### src/rtl/keypad_scanner.sv
// Matrix keypad scanner: walks active-low columns, classifies each frame,
// and debounces single-key presses and releases over whole frames.
module keypad_scanner #(
    parameter int NROWS    = 4,
    parameter int NCOLS    = 4,
    parameter int SETTLE   = 2,
    parameter int DEBOUNCE = 3,
    parameter int KEYW     = $clog2(NROWS * NCOLS)
) (
    input  logic             clock,
    input  logic             reset,
    input  logic             enable,
    input  logic [NROWS-1:0] row_in,
    output logic [NCOLS-1:0] col_drive,
    output logic [KEYW-1:0]  key,
    output logic             key_valid,
    output logic             key_release,
    output logic             key_held,
    output logic             multi_key
);

    localparam int COLW  = $clog2(NCOLS);
    localparam int SLOTW = $clog2(SETTLE + 1);
    localparam int CNTW  = $clog2(DEBOUNCE + 1);
    localparam int ROWW  = $clog2(NROWS);

    typedef enum logic [1:0] {S_IDLE, S_DEBOUNCE, S_HELD, S_RELEASE} state_t;

    state_t           state;
    logic             active;
    logic [COLW-1:0]  col;
    logic [COLW-1:0]  col_next;
    logic [SLOTW-1:0] slot;
    logic [CNTW-1:0]  cnt;
    logic [KEYW-1:0]  cand;
    logic [1:0]       acc_hits;
    logic [KEYW-1:0]  acc_code;

    logic [1:0]       col_hits;
    logic [ROWW-1:0]  hit_row;
    logic [2:0]       hit_sum;
    logic [1:0]       frame_hits;
    logic [KEYW-1:0]  frame_code;
    logic             sample;
    logic             frame_end;
    logic             single;
    logic             cnt_done;

    // Closures are counted saturating at 2; only the first one's code matters.
    always_comb begin
        col_hits = '0;
        hit_row  = '0;
        for (int unsigned r = 0; r < NROWS; r++) begin
            if (!row_in[r]) begin
                if (col_hits == 2'd0) hit_row = ROWW'(r);
                if (col_hits != 2'd2) col_hits = col_hits + 2'd1;
            end
        end
        hit_sum    = {1'b0, acc_hits} + {1'b0, col_hits};
        frame_hits = (hit_sum > 3'd2) ? 2'd2 : hit_sum[1:0];
        frame_code = (acc_hits != 2'd0) ? acc_code
                                        : KEYW'(int'(hit_row) * NCOLS + int'(col));
    end

    assign sample    = active && (slot == SLOTW'(SETTLE - 1));
    assign frame_end = sample && (col == COLW'(NCOLS - 1));
    assign col_next  = (col == COLW'(NCOLS - 1)) ? '0 : col + COLW'(1);
    assign single    = (frame_hits == 2'd1);
    assign cnt_done  = (int'(cnt) + 1 >= DEBOUNCE);
    assign key_held  = (state == S_HELD) || (state == S_RELEASE);

    always_ff @(posedge clock or negedge reset) begin
        if (!reset) begin
            state       <= S_IDLE;
            active      <= 1'b0;
            col         <= '0;
            slot        <= '0;
            cnt         <= '0;
            cand        <= '0;
            acc_hits    <= '0;
            acc_code    <= '0;
            col_drive   <= '1;
            key         <= '0;
            key_valid   <= 1'b0;
            key_release <= 1'b0;
            multi_key   <= 1'b0;
        end else begin
            key_valid   <= 1'b0;
            key_release <= 1'b0;
            if (!enable) begin
                state     <= S_IDLE;
                active    <= 1'b0;
                col       <= '0;
                slot      <= '0;
                cnt       <= '0;
                acc_hits  <= '0;
                acc_code  <= '0;
                col_drive <= '1;
            end else if (!active) begin
                active    <= 1'b1;
                col       <= '0;
                slot      <= '0;
                col_drive <= ~NCOLS'(1);
            end else if (!sample) begin
                slot <= slot + SLOTW'(1);
            end else begin
                slot      <= '0;
                col       <= col_next;
                col_drive <= ~(NCOLS'(1) << col_next);
                if (!frame_end) begin
                    acc_hits <= frame_hits;
                    acc_code <= frame_code;
                end else begin
                    acc_hits  <= '0;
                    acc_code  <= '0;
                    multi_key <= (frame_hits == 2'd2);
                    case (state)
                        S_IDLE: begin
                            if (single) begin
                                cand <= frame_code;
                                if (DEBOUNCE <= 1) begin
                                    state     <= S_HELD;
                                    key       <= frame_code;
                                    key_valid <= 1'b1;
                                    cnt       <= '0;
                                end else begin
                                    state <= S_DEBOUNCE;
                                    cnt   <= CNTW'(1);
                                end
                            end
                        end
                        S_DEBOUNCE: begin
                            if (single && frame_code == cand) begin
                                if (cnt_done) begin
                                    state     <= S_HELD;
                                    key       <= cand;
                                    key_valid <= 1'b1;
                                    cnt       <= '0;
                                end else begin
                                    cnt <= cnt + CNTW'(1);
                                end
                            end else begin
                                state <= S_IDLE;
                                cnt   <= '0;
                            end
                        end
                        S_HELD: begin
                            if (!(single && frame_code == key)) begin
                                if (DEBOUNCE <= 1) begin
                                    state       <= S_IDLE;
                                    key_release <= 1'b1;
                                    cnt         <= '0;
                                end else begin
                                    state <= S_RELEASE;
                                    cnt   <= CNTW'(1);
                                end
                            end
                        end
                        S_RELEASE: begin
                            if (single && frame_code == key) begin
                                state <= S_HELD;
                                cnt   <= '0;
                            end else if (cnt_done) begin
                                state       <= S_IDLE;
                                key_release <= 1'b1;
                                cnt         <= '0;
                            end else begin
                                cnt <= cnt + CNTW'(1);
                            end
                        end
                        default: state <= S_IDLE;
                    endcase
                end
            end
        end
    end

endmodule
### config.mk
export PLATFORM = asap7
export DESIGN_NAME = keypad_scanner
export DESIGN_NICKNAME = d
export VERILOG_FILES = /design/src/rtl/keypad_scanner.sv
export SDC_FILE = /design/constraint.sdc
export NUM_CORES = 1
export LEC_CHECK = 0
export ABC_AREA = 1
export BUFFER_PORTS_ARGS = -buffer_cell BUFx4_ASAP7_75t_R
export CAP_MARGIN = 5
export CORE_MARGIN = 1.2
export CORE_UTILIZATION = 54
export CORNER = TC
export DETAILED_ROUTE_END_ITERATION = 8
export GPL_ROUTABILITY_DRIVEN = 0
export GPL_TIMING_DRIVEN = 1
export PLACE_DENSITY = 0.77
export SYNTH_ARGS = -nofsm -noshare
export SYNTH_HDL_FRONTEND = slang
export SYNTH_SLANG_ARGS = --single-unit
### constraint.sdc
# times in ps, capacitances in fF
create_clock -name clock -period 275 [get_ports clock]
set_input_delay 27.5 -clock clock [delete_from_list [all_inputs] [get_ports clock]]
set_output_delay 27.5 -clock clock [all_outputs]
set_load 1 [all_outputs]
### asap7_excerpts/config.mk
# From asap7/config.mk (excerpt)
# The design's config.mk overrides what is set with ?=.
export DONT_USE_CELLS          = *x1p*_ASAP7* *xp*_ASAP7*
export DONT_USE_CELLS          += SDF* ICG*
export IO_PLACER_H             ?= M4
export IO_PLACER_V             ?= M5
export PLACE_DENSITY ?= 0.60
export MIN_ROUTING_LAYER       ?= M2
export MIN_CLK_ROUTING_LAYER   ?= M4
export MAX_ROUTING_LAYER       ?= M7
### asap7_excerpts/tech.lef
# From asap7/lef/asap7_tech_1x_201209.lef (excerpt)
LAYER M1
  TYPE ROUTING ;
  DIRECTION VERTICAL ;
  PITCH 0.036 ;
  WIDTH 0.018 ;
END M1
LAYER M2
  TYPE ROUTING ;
  DIRECTION HORIZONTAL ;
  WIDTH 0.018 ;
  PITCH 0.045 0.036 ;
END M2
LAYER M3
  TYPE ROUTING ;
  DIRECTION VERTICAL ;
  PITCH 0.036 ;
  WIDTH 0.018 ;
END M3
LAYER M4
  TYPE ROUTING ;
  DIRECTION HORIZONTAL ;
  PITCH 0.048 ;
  WIDTH 0.024 ;
END M4
LAYER M5
  TYPE ROUTING ;
  DIRECTION VERTICAL ;
  PITCH 0.048 ;
  WIDTH 0.024 ;
END M5
LAYER M6
  TYPE ROUTING ;
  DIRECTION HORIZONTAL ;
  PITCH 0.064 ;
  WIDTH 0.032 ;
END M6
LAYER M7
  TYPE ROUTING ;
  DIRECTION VERTICAL ;
  PITCH 0.064 ;
  WIDTH 0.032 ;
  TYPE ROUTING ;
  DIRECTION VERTICAL ;
END M7
# From asap7/lef/asap7sc7p5t_28_R_1x_220121a.lef (excerpt)
SITE asap7sc7p5t
  CLASS CORE ;
  SIZE 0.054 BY 0.270 ;
END asap7sc7p5t
### asap7_excerpts/setRC.tcl
# From asap7/setRC.tcl (excerpt)
# Resistance in kohm and capacitance in fF, per um of wire. Final timing uses extracted values instead.
set_layer_rc -layer M2 -resistance 4.62311E-02 -capacitance 1.84542E-01
set_layer_rc -layer M3 -resistance 3.63251E-02 -capacitance 1.53955E-01
set_layer_rc -layer M4 -resistance 2.03083E-02 -capacitance 1.89434E-01
set_layer_rc -layer M5 -resistance 1.93005E-02 -capacitance 1.71593E-01
set_layer_rc -layer M6 -resistance 1.18619E-02 -capacitance 1.76146E-01
set_layer_rc -layer M7 -resistance 1.25311E-02 -capacitance 1.47030E-01
set_wire_rc -signal -resistance 3.23151E-02 -capacitance 1.73323E-01
set_wire_rc -clock -resistance 5.13971E-02 -capacitance 1.44549E-01
### asap7_excerpts/cells.lib
/* An excerpt, not the whole library; the values are those that the flow read. Cells: for some kinds
   of gate, the type with the most total area after synthesis (run 1). Some cells of the worst setup
   path after layout (run 1) are included. Some of that path's arcs have their delay table, with
   only the index points near the path's slews and loads. Of an arc's conditions, only those that
   set its delay on the path are kept. Further tables are examples, with their first few index
   points only. Units and nominal conditions, the same in each file, are given once. Everything else
   is left out. */
/* asap7/lib/NLDM/asap7sc7p5t_AO_RVT_TT_nldm_211120.lib.gz */
library (asap7sc7p5t_AO_RVT_TT_nldm_211120) {
  delay_model : table_lookup;
  capacitive_load_unit (1,ff);
  leakage_power_unit : "1pW";
  time_unit : "1ps";
  voltage_unit : "1V";
  input_threshold_pct_fall : 50;
  input_threshold_pct_rise : 50;
  nom_temperature : 25;
  nom_voltage : 0.7;
  output_threshold_pct_fall : 50;
  output_threshold_pct_rise : 50;
  slew_lower_threshold_pct_fall : 10;
  slew_lower_threshold_pct_rise : 10;
  slew_upper_threshold_pct_fall : 90;
  slew_upper_threshold_pct_rise : 90;
  operating_conditions (PVT_0P7V_25C) {
    process : 1;
    temperature : 25;
    voltage : 0.7;
  }
  lu_table_template (delay_template_7x7_x1) {
    variable_1 : input_net_transition;
    variable_2 : total_output_net_capacitance;
  }
  cell (AOI21x1_ASAP7_75t_R) {
    area : 0.11664;
    pin (Y) {
      direction : output;
      function : "(!A1 * !B) + (!A2 * !B)";
      max_capacitance : 23.04;
      timing () {
        related_pin : "A2";
        timing_sense : negative_unate;
        timing_type : combinational;
        cell_rise (delay_template_7x7_x1) {
          index_1 ("5, 10, 20, 40");
          index_2 ("0.72, 1.44, 2.88, 5.76");
          values ( \
            "10.2534, 13.0825, 18.6841, 29.846", \
            "11.6247, 14.4887, 20.0967, 31.2791", \
            "14.1163, 17.1697, 22.8172, 33.9947", \
            "17.6764, 21.3561, 27.8388, 39.3208" \
          );
        }
      }
    }
    pin (A1) {
      direction : input;
      capacitance : 1.11252;
      rise_capacitance : 1.09883;
      fall_capacitance : 1.11252;
    }
    pin (A2) {
      direction : input;
      capacitance : 0.963289;
      rise_capacitance : 0.963289;
      fall_capacitance : 0.962465;
    }
    pin (B) {
      direction : input;
      capacitance : 1.13437;
      rise_capacitance : 1.13437;
      fall_capacitance : 1.1324;
    }
  }
}
/* asap7/lib/NLDM/asap7sc7p5t_INVBUF_RVT_TT_nldm_220122.lib.gz */
library (asap7sc7p5t_INVBUF_RVT_TT_nldm_211120) {
  lu_table_template (delay_template_7x7_x1) {
    variable_1 : input_net_transition;
    variable_2 : total_output_net_capacitance;
  }
  cell (BUFx3_ASAP7_75t_R) {
    area : 0.08748;
    pin (Y) {
      direction : output;
      function : "A";
      max_capacitance : 92.16;
      timing () {
        related_pin : "A";
        timing_sense : positive_unate;
        timing_type : combinational;
        cell_fall (delay_template_7x7_x1) {
          index_1 ("20, 40");
          index_2 ("1.44, 2.88");
          values ( \
            "22.0225, 24.2364", \
            "28.2286, 30.5576" \
          );
        }
      }
    }
    pin (A) {
      direction : input;
      capacitance : 0.62959;
      rise_capacitance : 0.62959;
      fall_capacitance : 0.629566;
    }
  }
}
/* asap7/lib/NLDM/asap7sc7p5t_OA_RVT_TT_nldm_211120.lib.gz */
library (asap7sc7p5t_OA_RVT_TT_nldm_211120) {
  lu_table_template (delay_template_7x7_x1) {
    variable_1 : input_net_transition;
    variable_2 : total_output_net_capacitance;
  }
  power_lut_template (power_template_7x7_x1) {
    variable_1 : input_transition_time;
    variable_2 : total_output_net_capacitance;
  }
  cell (OA21x2_ASAP7_75t_R) {
    area : 0.10206;
    pin (Y) {
      direction : output;
      function : "(A1 * B) + (A2 * B)";
      max_capacitance : 92.16;
      timing () {
        related_pin : "B";
        timing_sense : positive_unate;
        timing_type : combinational;
        when : "(A1 * !A2)";
        cell_rise (delay_template_7x7_x1) {
          index_1 ("20, 40");
          index_2 ("1.44, 2.88");
          values ( \
            "25.2324, 28.9025", \
            "29.2952, 33.0099" \
          );
        }
      }
    }
    pin (A1) {
      direction : input;
      capacitance : 0.554684;
      rise_capacitance : 0.547145;
      fall_capacitance : 0.554684;
    }
    pin (A2) {
      direction : input;
      capacitance : 0.584891;
      rise_capacitance : 0.583924;
      fall_capacitance : 0.584891;
    }
    pin (B) {
      direction : input;
      capacitance : 0.572654;
      rise_capacitance : 0.572654;
      fall_capacitance : 0.565111;
    }
  }
  cell (OAI21x1_ASAP7_75t_R) {
    area : 0.11664;
    leakage_power () {
      value : 140.085;
    }
    pin (Y) {
      direction : output;
      function : "(!A1 * !A2) + (!B)";
      max_capacitance : 46.08;
      internal_power () {
        related_pin : "B";
        when : "(!A1 * A2)";
        rise_power (power_template_7x7_x1) {
          index_1 ("5, 10");
          index_2 ("0.72, 1.44, 2.88");
          values ( \
            "0.340016, 0.343668, 0.349536", \
            "0.330112, 0.336726, 0.33913" \
          );
        }
      }
    }
    pin (A1) {
      direction : input;
      capacitance : 1.1124;
      rise_capacitance : 1.1124;
      fall_capacitance : 1.09705;
    }
    pin (A2) {
      direction : input;
      capacitance : 0.952497;
      rise_capacitance : 0.952497;
      fall_capacitance : 0.952422;
    }
    pin (B) {
      direction : input;
      capacitance : 1.25069;
      rise_capacitance : 1.24855;
      fall_capacitance : 1.25069;
    }
  }
}
/* asap7/lib/NLDM/asap7sc7p5t_SEQ_RVT_TT_nldm_220123.lib */
library (asap7sc7p5t_SEQ_RVT_TT_nldm_220123) {
  lu_table_template (delay_template_7x7) {
    variable_1 : input_net_transition;
    variable_2 : total_output_net_capacitance;
  }
  power_lut_template (passive_power_template_7x1) {
    variable_1 : input_transition_time;
  }
  cell (DFFASRHQNx1_ASAP7_75t_R) {
    area : 0.37908;
    leakage_power () {
      value : 288.555;
    }
    pin (QN) {
      direction : output;
      function : "IQN";
      max_capacitance : 46.08;
      timing () {
        related_pin : "CLK";
        timing_sense : non_unate;
        timing_type : rising_edge;
        cell_fall (delay_template_7x7) {
          index_1 ("20, 40, 80");
          index_2 ("1.44, 2.88");
          values ( \
            "63.2169, 72.3062", \
            "68.8819, 77.9739", \
            "77.1001, 86.1947" \
          );
        }
      }
    }
    pin (CLK) {
      direction : input;
      capacitance : 0.462899;
      rise_capacitance : 0.462899;
      fall_capacitance : 0.461096;
      internal_power () {
        when : "(!D * !RESETN * !SETN * !QN)";
        rise_power (passive_power_template_7x1) {
          index_1 ("5, 10");
          values ( \
            "0.267014, 0.264108" \
          );
        }
      }
    }
    pin (D) {
      direction : input;
      capacitance : 0.561679;
      rise_capacitance : 0.561679;
      fall_capacitance : 0.558755;
    }
    pin (RESETN) {
      direction : input;
      capacitance : 0.73979;
      rise_capacitance : 0.73979;
      fall_capacitance : 0.737324;
    }
    pin (SETN) {
      direction : input;
      capacitance : 1.07945;
      rise_capacitance : 1.07724;
      fall_capacitance : 1.07945;
    }
    ff (IQN,IQNN) {
      clear : "!SETN";
      clocked_on : "CLK";
      next_state : "!D";
      preset : "!RESETN";
    }
  }
}
/* asap7/lib/NLDM/asap7sc7p5t_SIMPLE_RVT_TT_nldm_211120.lib.gz */
library (asap7sc7p5t_SIMPLE_RVT_TT_nldm_211120) {
  lu_table_template (delay_template_7x7_x1) {
    variable_1 : input_net_transition;
    variable_2 : total_output_net_capacitance;
  }
  cell (NAND2x2_ASAP7_75t_R) {
    area : 0.1458;
    pin (Y) {
      direction : output;
      function : "(!A) + (!B)";
      max_capacitance : 92.16;
      timing () {
        related_pin : "A";
        timing_sense : negative_unate;
        timing_type : combinational;
        cell_fall (delay_template_7x7_x1) {
          index_1 ("10, 20, 40, 80");
          index_2 ("1.44, 2.88, 5.76, 11.52");
          values ( \
            "8.75903, 10.8969, 15.0795, 23.3684", \
            "10.524, 13.0343, 17.5274, 25.8367", \
            "13.0704, 16.1821, 21.4643, 30.6183", \
            "16.0607, 20.2998, 27.0578, 38.0637" \
          );
        }
      }
    }
    pin (A) {
      direction : input;
      capacitance : 1.92205;
      rise_capacitance : 1.92205;
      fall_capacitance : 1.84754;
    }
    pin (B) {
      direction : input;
      capacitance : 2.03952;
      rise_capacitance : 2.03814;
      fall_capacitance : 2.03952;
    }
  }
  cell (NOR2x1_ASAP7_75t_R) {
    area : 0.08748;
    leakage_power () {
      value : 82.0628;
    }
    pin (Y) {
      direction : output;
      function : "(!A * !B)";
      max_capacitance : 46.08;
    }
    pin (A) {
      direction : input;
      capacitance : 1.00136;
      rise_capacitance : 0.963743;
      fall_capacitance : 1.00136;
    }
    pin (B) {
      direction : input;
      capacitance : 1.01718;
      rise_capacitance : 1.01718;
      fall_capacitance : 1.01471;
    }
  }
  cell (NOR2x2_ASAP7_75t_R) {
    area : 0.1458;
    pin (Y) {
      direction : output;
      function : "(!A * !B)";
      max_capacitance : 92.16;
      timing () {
        related_pin : "B";
        timing_sense : negative_unate;
        timing_type : combinational;
        cell_rise (delay_template_7x7_x1) {
          index_1 ("10, 20, 40");
          index_2 ("2.88, 5.76");
          values ( \
            "12.8734, 18.6496", \
            "16.01, 21.7877", \
            "20.4957, 27.949" \
          );
        }
      }
    }
    pin (A) {
      direction : input;
      capacitance : 1.93079;
      rise_capacitance : 1.86264;
      fall_capacitance : 1.93079;
    }
    pin (B) {
      direction : input;
      capacitance : 2.05083;
      rise_capacitance : 2.05083;
      fall_capacitance : 2.04352;
    }
  }
}
* Yosys cells after proc, flatten, opt, wreduce, memory -nomap -nowiden
Index checks and enable logic that the tools add are counted.
W data, S select, Z words.
** Cells by class
- Reductions and logical operators :: 16
- Magnitude comparators :: 2
- Eq/ne operators :: 20
- Shifts and indexed selects :: 1
- Multiplexer cells :: 67
- Add/subtract/negate cells :: 9
- Bitwise logic cells :: 1
** Operators with widths (number)
- $mux W2 :: 40
- $mux W4 :: 8
- $mux W1 :: 17
- $pmux W2 S4 :: 2
- $reduce_and A7 Y1 :: 2
- $add A2 B1 Y2 const B :: 6
- $eq A2 B2 Y1 const B :: 4
- $eq A4 B4 Y1 :: 2
- $logic_not A2 Y1 :: 4
- $eq A2 B1 Y1 const B :: 3
- $ne A2 B1 Y1 const B :: 3
- $ne A2 B2 Y1 const B :: 3
- $ne A3 B3 Y1 const B :: 2
- $reduce_and A6 Y1 :: 1
- $reduce_and A5 Y1 :: 1
- $add A4 B2 Y4 :: 1
- $logic_and A1 B1 Y1 :: 4
- $ne A4 B3 Y1 const B :: 1
- $ne A4 B4 Y1 const B :: 1
- $not A4 Y4 :: 1
- $reduce_and A4 Y1 :: 1
- $shl A1 B2 Y4 const A :: 1
- $add A2 B1 Y3 const B :: 1
- $add A2 B2 Y3 :: 1
- other kinds (6) :: 6
** Storage, ports and cells
- Input port bits :: 7
- Output and inout bits :: 12
- Register bits after elaboration :: 30
- Word-level logic and storage cells :: 129

* Depth between registers and ports, before layout
Gate-level depths: netlist (run 1).
- Depth after elaboration :: 21
- Mapped depth :: 12

* Least setup slack after synthesis (run 1)
OpenSTA, ideal clock, no wires.
- Path kind :: flip-flop to flip-flop
- Start point :: reg acc_hits[0]
- End point :: reg state[1]
- Arrival time :: 282.8 ps
- Buffers on the path :: 1
- Cell stages (with the launch flop) :: 11
- Path slack :: -32.4 ps
- Library setup time :: 24.5 ps
- Clock period less this slack :: 307.4 ps
- Path through :: DFFASRHQNx1 > BUFx12f > NAND2x2 > NOR2x2 > AOI21x1 > XOR2x2 > NAND2x1 > NOR2x2 > AOI21x1 > NAND2x1 > OAI21x1
** Between the ends
- Cells in the longest elaborated chain, start to end :: 11
- Elaborated cells between the ends (all ways) :: 22
- Classes of those cells :: 1 x add/sub; 1 x order compare; 7 x eq/ne; 9 x mux; 4 x reduce/logical
** Ends and longest elaborated chain
- from (decl) :: line 36 : logic [1:0] acc_hits;
- from (signal assigned) :: line 111 : acc_hits <= frame_hits;
- $add A2 B2 Y3 :: line 59 : hit_sum = {1'b0, acc_hits} + {1'b0, col_hits};
- $gt A3 B2 Y1 :: line 60 : frame_hits = (hit_sum > 3'd2) ? 2'd2 : hit_sum[1:0];
- $mux W2 :: line 60
- $eq A2 B1 Y1 :: line 68 : assign single = (frame_hits == 2'd1);
- $logic_and A1 B1 Y1, on equally long branches :: line 148, 160, 133
- $mux W2, on equally long branches :: line 160, 133
- $pmux W2 S4 :: line 117 : case (state)
- $mux W2 :: line 110 : if (!frame_end) begin
- $mux W2 :: line 104 : end else if (!sample) begin
- $mux W2 :: line 99 : end else if (!active) begin
- $mux W2 :: line 90 : if (!enable) begin
- to (signal assigned) :: line 91 : state <= S_IDLE;
- to (signal assigned) :: line 122 : state <= S_HELD;
- to (signal assigned) :: line 127 : state <= S_DEBOUNCE;
- to (decl) :: line 29 : state_t state;
Parallel ways exist; a longest one is shown, timed or not. The select of a mux whose other input is x is not followed.
A chain may end at the register's enable or synchronous reset.

* Final worst setup path (run 1)
- Start point :: reg acc_hits[0]
- End point :: reg key[2]
** Between the ends
- Cells in the longest elaborated chain, start to end :: 6
- Elaborated cells between the ends (all ways) :: 9
- Classes of those cells :: 1 x add/sub; 1 x order compare; 2 x eq/ne; 2 x mux; 3 x reduce/logical
** Ends and longest elaborated chain
- $add A2 B2 Y3 :: line 59
- $gt A3 B2 Y1 :: line 60
- $mux W2 :: line 60
- $eq A2 B1 Y1 :: line 68
- $logic_and A1 B1 Y1 (*) :: line 133 : if (single && frame_code == cand) begin
- $reduce_and A7 Y1 (no source line) (*)
- to (signal assigned) :: line 123 : key <= frame_code;
- to (signal assigned) :: line 136 : key <= cand;
- to (decl) :: line 15 : output logic [KEYW-1:0] key,
Mark *: on every way between the ends. The rest lies on a longest branch, timed or not.

* Cells and area after synthesis (run 1), for the excerpt's cell types
** Instances and area
- DFFASRHQNx1 :: number 30, area of all instances 11.372 um2
- OAI21x1 :: number 25, area of all instances 2.916 um2
- NOR2x1 :: number 25, area of all instances 2.187 um2
- AOI21x1 :: number 14, area of all instances 1.633 um2
- NAND2x2 :: number 4, area of all instances 0.583 um2
- NOR2x2 :: number 3, area of all instances 0.437 um2
- OA21x2 :: number 4, area of all instances 0.408 um2
- types not in the excerpt (21) :: number 131, area of all instances 10.760 um2
- total :: number 236, area of all instances 30.297 um2

* Slew, load and delay along the final worst setup path (run 1)
With extracted wires. A load is pins plus wire; the timer also models wire resistance, so a delay can differ from the table's value at that load.
** Start of the path
- Path kind :: flip-flop to flip-flop
- Launch clock arrival :: 50.4 ps
** Arcs
- DFFASRHQNx1 :: arc CLK -> QN, edge in and out rise -> fall, input wire delay 0.0 ps, input transition 31.3 ps, load 2.04 fF, arc delay 70.2 ps
- BUFx3 :: arc A -> Y, edge in and out fall -> fall, input wire delay 0.1 ps, input transition 32.8 ps, load 2.57 fF, arc delay 27.7 ps
- NAND2x2 :: arc A -> Y, edge in and out fall -> rise, input wire delay 0.2 ps, input transition 11.3 ps, load 10.82 fF, arc delay 30.8 ps
- NOR2x2 :: arc B -> Y, edge in and out rise -> fall, input wire delay 0.9 ps, input transition 61.1 ps, load 1.20 fF, arc delay 17.2 ps
- AOI21x1 :: arc A2 -> Y, edge in and out fall -> rise, input wire delay 0.1 ps, input transition 17.4 ps, load 4.03 fF, arc delay 26.4 ps
- NAND2x1 :: arc A -> Y, edge in and out rise -> fall, input wire delay 0.5 ps, input transition 42.9 ps, load 1.74 fF, arc delay 17.7 ps
- AOI21x1 :: arc A2 -> Y, edge in and out fall -> rise, input wire delay 0.1 ps, input transition 21.3 ps, load 2.69 fF, arc delay 22.3 ps
- NAND2x2 :: arc A -> Y, edge in and out rise -> fall, input wire delay 0.2 ps, input transition 32.6 ps, load 2.09 fF, arc delay 13.4 ps
- NOR2x2 :: arc B -> Y, edge in and out fall -> rise, input wire delay 0.2 ps, input transition 16.1 ps, load 3.71 fF, arc delay 16.4 ps
- NAND2x2 :: arc A -> Y, edge in and out rise -> fall, input wire delay 0.2 ps, input transition 22.2 ps, load 7.26 fF, arc delay 19.9 ps
- NAND2x1 :: arc B -> Y, edge in and out fall -> rise, input wire delay 0.6 ps, input transition 32.7 ps, load 0.68 fF, arc delay 15.9 ps
- OA21x2 :: arc B -> Y, edge in and out rise -> rise, input wire delay 0.1 ps, input transition 20.0 ps, load 0.66 fF, arc delay 23.2 ps
** End of the path
- Arrival time :: 354.6 ps
- Required time :: 308.6 ps
- Path slack :: -45.9 ps

==> results.cfg, run 1 <==
[drt]
post-route-drc-count = 0
first_iter_violations = 45
avgRoutedWirePerCell_um = 1.44
ant_nets = 0
first_pass_iters = 6
vias = 2318
via_per_inst = 5.91
finalWirelength_um = 566

[floorplanning]
start_util = 0.562
placementRows = 27
dieArea_um2 = 97.8
die_h_um = 9.89
die_w_um = 9.89
io_pins = 19
core-area_um2 = 53.9

[critical_path]
critPathMaxFanout = 8
crit_required_ps = 309
worst_path_most_repeated_cell = NAND2x2
startpoint_type = flop
crit_path_cell_trace = BUFx3, NAND2x2, NOR2x2, AOI21x1, NAND2x1, AOI21x1, NAND2x2, NOR2x2, NAND2x2, NAND2x1, OA21x2
worstSetupPathType = flop to flop
cp_slowest_stage_delay_ps = 70
crit_family = simple AND/OR/NAND/NOR gates
critPathArrivalTime_ps = 355
cp-end-kind = flop
path_buf_inv = 1
rrSetupSlack_ps = -46
cpMaxStageDelayCell = DFFASRHQNx1

[clock_tree]
clock_tree.root_cell = BUFx2
clk_pin_slew_worst_paths_ps = 31
clkLatencyLatePin_ps = 52
htreeDepth = 2
cts_sinks = 30
clock_path_buffers = 2
cts_buffers = 5
cts_tree = built

[sta]
tightest_slew_ps = 68.0
fmax_mhz = 3120
setup_slack_ps = -45.9
finClkSkew_ps = 5.58
holdWs_ps = 8.04
setup_viol = 10
hold_violations = 0
finalSetupTns_ps = -346
slew_headroom = 0.788
slew_violations = 0
period_share = 1.17
fin_crit_ps = 321
rsz0062_at_grt = true

[pwr]
leakagePower_nw = 35.2
power_density_mw_per_mm2 = 6650
ir_worst_vdd_uv = 2850

[final_layout]
drive_gt1_frac = 0.337
n_fill_cell = 299
nNetsFinal = 344
finish.utilization = 0.745
area_delta_synth_final_pct = 32.5
n_antenna_cell = 0

[synthesis]
synth_ff_type = DFFASRHQNx1
yosysSeqAreaShare = 0.375
synth.ff_latch_count = 30
ys_async_sr_fraction = 1.00
netlist_area_um2 = 30.3
yosysWarnings = 1
synth_comb_area_leader = simple AND/OR/NAND/NOR gates
synth_compound_gate_area_share = 0.228
synth_area_per_cell_um2 = 0.128
synthAdderAreaFrac = 0
ys_types = 28
synthXorXnorAreaFrac = 0.0159
postSynthCellCount = 236
yosys.area_share.simple = 0.285

[outcome]
outcome = finished with violations
violations = setup timing

[placed_design]
port-buffer-count = 18
place_ws_ps = -46.7
hpwlAfterDp_um = 461

[global_routing]
grt_overflow = 0
grt_pass1_vias = 2164
grt_pass1_wl_um = 957
gr-usage-all-layers = 0.0751
grt_max_degree = 27

[hold_path]
holdCritPathClass = primary input to flop

[run]
cap_violations = 0
-- worst register-to-register path, stage delays in order, from the launching register on --
cell and delay, ps:
DFFASRHQNx1 70, BUFx3 28, NAND2x2 31, NOR2x2 18
AOI21x1 27, NAND2x1 18, AOI21x1 22, NAND2x2 14
NOR2x2 17, NAND2x2 20, NAND2x1 17, OA21x2 23
-- stage by stage --
step	power [mW]	instances	cell area [µm²]
global route	0.276	392	40.2
global placement	0.185	374	38.3
detailed placement	0.185	374	38.3
CTS	0.266	390	39.7
floorplan	0.161	265	31.7
finish	0.267	392	40.2
-- layout by cell type (no fill, tap or decap), drive strengths merged --
cell,netlist,routed
OR3,1,1
AOI22,2,2
AOI21,14,14
TIEHI,1,30
INV,50,52
DFFASRHQN,30,30
AO221,1,1
BUF,5,76
OAI21,25,25
NOR2,28,28
AND3,12,12
AND2,9,9
OA21,4,4
NAND3,6,6
NAND2,25,25
XOR2,3,3
AO21,8,8
OA211,1,1
AND5,1,1
AO32,6,6
AND4,1,1
NOR3,3,3
-- kinds of logic (layout without fill, tap and decap cells) --
| family | count (synthesis) | after routing |
|---|---|---|
| flops | 30 | 30 |
| compound gates | 61 | 61 |
| simple gates | 86 | 86 |
| xor+xnor | 3 | 3 |
| buf+inv | 55 | 128 |
| other cells | 1 | 30 |
-- layout make-up --
class                   count  area, µm²  share of cell area
clock buffers               6      0.539              0.0134
clock inverters             2      0.146             0.00363
inverters                  50       2.26              0.0563
multi-input cells         150       16.5               0.411
flip-flops and latches     30       11.4               0.283
well taps                  54       1.57              0.0392
tie cells                  30       1.31              0.0327
repair buffers             70       6.44               0.160
-- registers in the layout, indices dropped and copies added (netlist names) --
name,count
acc_code,4
cand,4
col_drive,4
key,4
acc_hits,2
cnt,2
col,2
slot,2
state,2
active,1
key_release,1
key_valid,1
multi_key,1
-- final timing paths --
check	startpoint	endpoint	cells past startpoint
min in group asynchronous	reset	key[1]	3
setup / recovery	acc_hits[0]	key[2]	11
max in group asynchronous	reset	cand[1]	4
hold reg to reg	col_drive[1]	col_drive[1]	1
hold / removal	enable	active	2
setup reg to reg	acc_hits[0]	key[2]	11
-- timing repair --
item	in CTS	in global routing
setup endpoints to repair	14	14
pin swaps	24	16
setup buffers	6	3
hold buffers	4	0
resized for setup	4	4
endpoints found under the hold margin	31	0
-- metal layers --
metal	track usage	vias up	wire length [µm]	part of all wire
M6	0	0	0	0
M3	0.148	118	275	0.49
M4	0.0160	16	50	0.088
M7	0	-	0	0
M5	0.0218	0	15	0.027
M2	0.180	1256	225	0.40
M1	-	928	-	-
-- cells in the mapped netlist (4+ instances only) --
library cell,count,area (µm²)
AND3x1,12,1.05
INVx1,48,2.10
AOI21x1,14,1.63
NOR2x1,25,2.19
AO32x1,6,0.700
OAI21x1,25,2.92
NAND2x2,4,0.583
OA21x2,4,0.408
NAND3x1,6,0.962
NAND2x1,21,1.84
AND2x2,9,0.787
DFFASRHQNx1,30,11.4
AO21x1,8,0.700
-- report_power, final --
| part | internal, mW | total, mW | leakage, nW | switching [mW] |
|---|---|---|---|---|
| clock network | 0.0336 | 0.0810 | 0.733 | 0.0474 |
| registers | 0.0968 | 0.101 | 5.07 | 0.00371 |
| logic | 0.0354 | 0.0853 | 29.4 | 0.0499 |
(Power assumes the default switching activity.)
==> run 2: changes to the inputs <==
==> constraint.sdc (replaced) <==
# times in ps, capacitances in fF
create_clock -name clock -period 275 [get_ports clock]
set_input_delay 41.25 -clock clock [delete_from_list [all_inputs] [get_ports clock]]
set_output_delay 41.25 -clock clock [all_outputs]
set_load 1 [all_outputs]
==> results.cfg, run 2 (synthesis results as in run 1) <==
[critical_path]
rrSetupSlack_ps = -47
critPathMaxFanout = 8
r2r_end = key[2]
startpoint_type = flop
cp-end-kind = flop
reg2reg_from = acc_hits[0]
crit_required_ps = 308
critPathArrivalTime_ps = 355
worstSetupPathType = flop to flop
rr_worst_depth = 11

[floorplanning]
dieArea_um2 = 97.8
start_util = 0.562
die_w_um = 9.89
core-area_um2 = 53.9
io_pins = 19
die_h_um = 9.89
placementRows = 27

[final_layout]
n_antenna_cell = 0
drive_gt1_frac = 0.331
fin_cells = 389
nNetsFinal = 341
final_cell_mix = 46 x INVx1, 46 x BUFx3, 30 x DFFASRHQNx1, 30 x TIEHIx1, 25 x OAI21x1
area_delta_synth_final_pct = 31.8

[global_routing]
grt_pass1_vias = 2153
grt_overflow = 0
use_m4 = 0.0160
grt_pass1_wl_um = 951
gr-usage-all-layers = 0.0744
busiest_layer = M2
grt_use_m2 = 0.178
gr-usage-m3 = 0.146
grt_max_degree = 31

[drt]
first_pass_iters = 4
post-route-drc-count = 0
ant_nets = 0
vias = 2312
first_iter_violations = 31
via_per_inst = 5.94
avgRoutedWirePerCell_um = 1.44
finalWirelength_um = 560

[outcome]
outcome = finished with violations
violations = setup timing

[placed_design]
port-buffer-count = 18
placedCellCount = 374
hpwlAfterDp_um = 461

[clock_tree]
clk_pin_slew_worst_paths_ps = 31
clock_tree.root_cell = BUFx2
cts_sinks = 30
htreeDepth = 2
cts_tree = built
cts_buffers = 5
clkLatencyLatePin_ps = 52
clock_path_buffers = 2

[pwr]
ir_worst_vdd_uv = 2850
leakagePower_nw = 35.0
power_density_mw_per_mm2 = 6660

[hold_path]
min_to = active
min_from = enable
holdCritPathClass = primary input to flop
hold_depth = 1

[sta]
setup_viol = 10
hold_violations = 0
tightest_slew_ps = 82.1
rsz0062_at_grt = true
finClkSkew_ps = 5.73
slew_violations = 0
slew_headroom = 0.743
fmax_mhz = 3110
fin_crit_ps = 322
period_share = 1.17
setup_slack_ps = -46.6
holdWs_ps = 4.93

[run]
cap_violations = 0
-- run 2: cell types whose count changed in the layout (fill, tap and decap cells not counted), sizes merged --
cell,change
BUF,-3
-- run 2: layer usage --
layer	up-vias	wire, µm	part of all wire
M3	117	272	0.49
M7	-	0	0
M1	922	-	-
M5	0	15	0.027
M6	0	0	0
M4	14	48	0.086
M2	1259	224	0.40
-- run 2: cell type report --
class	instances	area, µm²
multi-input combinational	150	16.5
fill	297	14.0
sequential	30	11.4
timing repair buffer	67	6.23
inverter	50	2.26
tap	54	1.57
tie	30	1.31
clock buffer	6	0.539
clock inverter	2	0.146
-- run 2: critical path, cell delays in order, from the launching register on --
cell and delay (ps):
DFFASRHQNx1 70, BUFx3 28, NAND2x2 31, NOR2x2 17, AOI21x1 26, NAND2x1 18, AOI21x1 22, NAND2x2 13
NOR2x2 16, NAND2x2 20, NAND2x1 16, OA21x2 23
-- run 2: repair_timing --
item                                   4_1_cts  5_1_grt
setup endpoints to repair                   14       14
hold buffers                                 1        0
gates resized for setup                      4        4
pin swaps                                   24       16
setup buffers                                6        3
endpoints found under the hold margin       19        0
-- run 2: stage by stage --
stage	instance area (µm²)	setup slack [ps]	setup TNS (ps)	power, mW	utilization
floorplan	31.7	-28.2	-208	0.161	-
global placement	38.3	-41.6	-334	0.185	0.710
detailed placement	38.3	-46.7	-395	0.185	0.710
CTS	39.5	-45.6	-360	0.266	0.733
global route	39.9	-56.3	-467	0.275	0.740
finish	39.9	-46.6	-349	0.266	0.740
-- run 2: worst max path at each step --
| stage | from | to | slack, ps | cells after the start |
|---|---|---|---|---|
| floorplan | acc_hits[0] | key[1] | -28 | 11 |
| global placement | acc_hits[0] | state[1] | -42 | 10 |
| detailed placement | acc_hits[0] | state[1] | -47 | 10 |
| CTS | acc_hits[0] | key[2] | -46 | 11 |
| global route | acc_hits[0] | key[3] | -56 | 11 |
| finish | acc_hits[0] | key[2] | -47 | 11 |
-- run 2: power by group --
part	switching [mW]	leakage, nW	total (mW)	internal [mW]
sequential	0.00370	5.07	0.100	0.0968
combinational	0.0498	29.2	0.0846	0.0348
clock	0.0474	0.733	0.0810	0.0336
==> run 3: changes to the inputs <==
Settings changed: CORE_UTILIZATION 54 to 40, PLACE_DENSITY 0.77 to 0.6.
==> results.cfg, run 3 (synthesis results as in run 1) <==
[sta]
slew_violations = 0
setup_slack_ps = -41.2
tightest_slew_ps = 80.1
finClkSkew_ps = 3.80
period_share = 1.15
fmax_mhz = 3160
finalSetupTns_ps = -453
rsz0062_at_grt = true
setup_viol = 15
slew_headroom = 0.750
fin_crit_ps = 316
hold_violations = 0

[clock_tree]
htreeDepth = 2
clkLatencyLatePin_ps = 50
clk_pin_slew_worst_paths_ps = 29
cts_buffers = 5
cts_sinks = 30
clock_tree.root_cell = BUFx2
clock_path_buffers = 2
cts_tree = built

[critical_path]
crit_path_cell_trace = BUFx6f, INVx4, OAI21x1, NAND3x1, BUFx3, NOR3x2, NAND2x2, NOR2x2, NAND2x2, OA21x2
critPathMaxFanout = 8
r2r_end = key[2]
reg2reg_from = acc_hits[0]
crit_family = simple AND/OR/NAND/NOR gates
cpMaxStageDelayCell = DFFASRHQNx1
rr_worst_depth = 10
cp-end-kind = flop
critPathArrivalTime_ps = 351
crit_cells = 10
path_buf_inv = 3
worstSetupPathType = flop to flop
cp_slowest_stage_delay_ps = 80
crit_required_ps = 310
rrSetupSlack_ps = -41
worst_path_most_repeated_cell = NAND2x2
startpoint_type = flop

[floorplanning]
dieArea_um2 = 123
io_pins = 19
die_h_um = 11.1
die_w_um = 11.1
placementRows = 31
start_util = 0.419
core-area_um2 = 72.3

[run]
cap_violations = 0

[drt]
via_per_inst = 5.67
first_iter_violations = 68
post-route-drc-count = 0
vias = 2252
avgRoutedWirePerCell_um = 1.50
finalWirelength_um = 595
first_pass_iters = 5
ant_nets = 0

[final_layout]
nNetsFinal = 341
fin_area_um2 = 40.6
area.sequential_um2 = 11.4
n_antenna_cell = 0
fin_cells = 397
n_fill_cell = 407
area_delta_synth_final_pct = 33.9
final_cell_mix = 46 x INVx1, 42 x BUFx3, 30 x DFFASRHQNx1, 30 x TIEHIx1, 25 x OAI21x1
multi_input_area_um2 = 16.6
finish.utilization = 0.561
mostFrequentLayoutCell = INVx1
drive_gt1_frac = 0.331

[placed_design]
port-buffer-count = 18
placedCellCount = 379
hpwlAfterDp_um = 467
placed_area_um2 = 38.4

[pwr]
leakagePower_nw = 35.3
ir_worst_vdd_uv = 1790
power_density_mw_per_mm2 = 6980

[global_routing]
grt_overflow = 0
gr-usage-all-layers = 0.0622
grt_pass1_vias = 2111
grt_pass1_wl_um = 978
grt_max_degree = 31

[outcome]
violations = setup timing
outcome = finished with violations

[hold_path]
min_from = enable
min_to = active
holdCritPathClass = primary input to flop
hold_depth = 1
## run 3: worst max path at each step
| stage | end | from |
|---|---|---|
| after global placement | state[1] | acc_hits[0] |
| after floorplan | key[1] | acc_hits[0] |
| final | key[2] | acc_hits[0] |
| after detailed placement | state[1] | acc_hits[0] |
| after global routing | key[2] | acc_hits[0] |
| after CTS | key[3] | acc_hits[0] |
## run 3: layout make-up
class / count / area share
clock buffer: 8 / 0.0201
inverter: 50 / 0.0561
multi-input combinational: 150 / 0.409
sequential: 30 / 0.280
tap: 62 / 0.0446
tie: 30 / 0.0324
timing repair buffer: 67 / 0.157
## run 3: routing by layer
layer	global-route usage	wire length (µm)
M2	0.144	237
M3	0.122	298
M4	0.0170	38
M5	0.0200	20
M6	0	0
M7	0	0
## run 3: report_power, final
| part | switching, mW | internal, mW | leakage, nW | total, mW |
|---|---|---|---|---|
| registers | 0.00371 | 0.0969 | 5.07 | 0.101 |
| clock network | 0.0444 | 0.0492 | 0.955 | 0.0936 |
| logic | 0.0515 | 0.0374 | 29.3 | 0.0890 |
| total | 0.0997 | 0.183 | 35.3 | 0.283 |
## run 3: metrics by stage
step	power [mW]	hold WS, ps	setup WS [ps]
after floorplan	0.161	14.6	-28.2
after global placement	0.187	58.6	-31.9
after detailed placement	0.187	59.6	-36.5
after CTS	0.281	1.72	-37.1
after global routing	0.294	0.879	-51.3
final	0.283	4.21	-41.2
## run 3: what timing repair did
| item | CTS | global route |
|---|---|---|
| pin swaps | 4 | 24 |
| setup buffers | 3 | 6 |
| hold buffers | 1 | 0 |
| endpoints found under the setup margin | 13 | 14 |
| endpoints found under the hold margin | 7 | 0 |
| cloned | 1 | 0 |
| gates resized for setup | 1 | 7 |
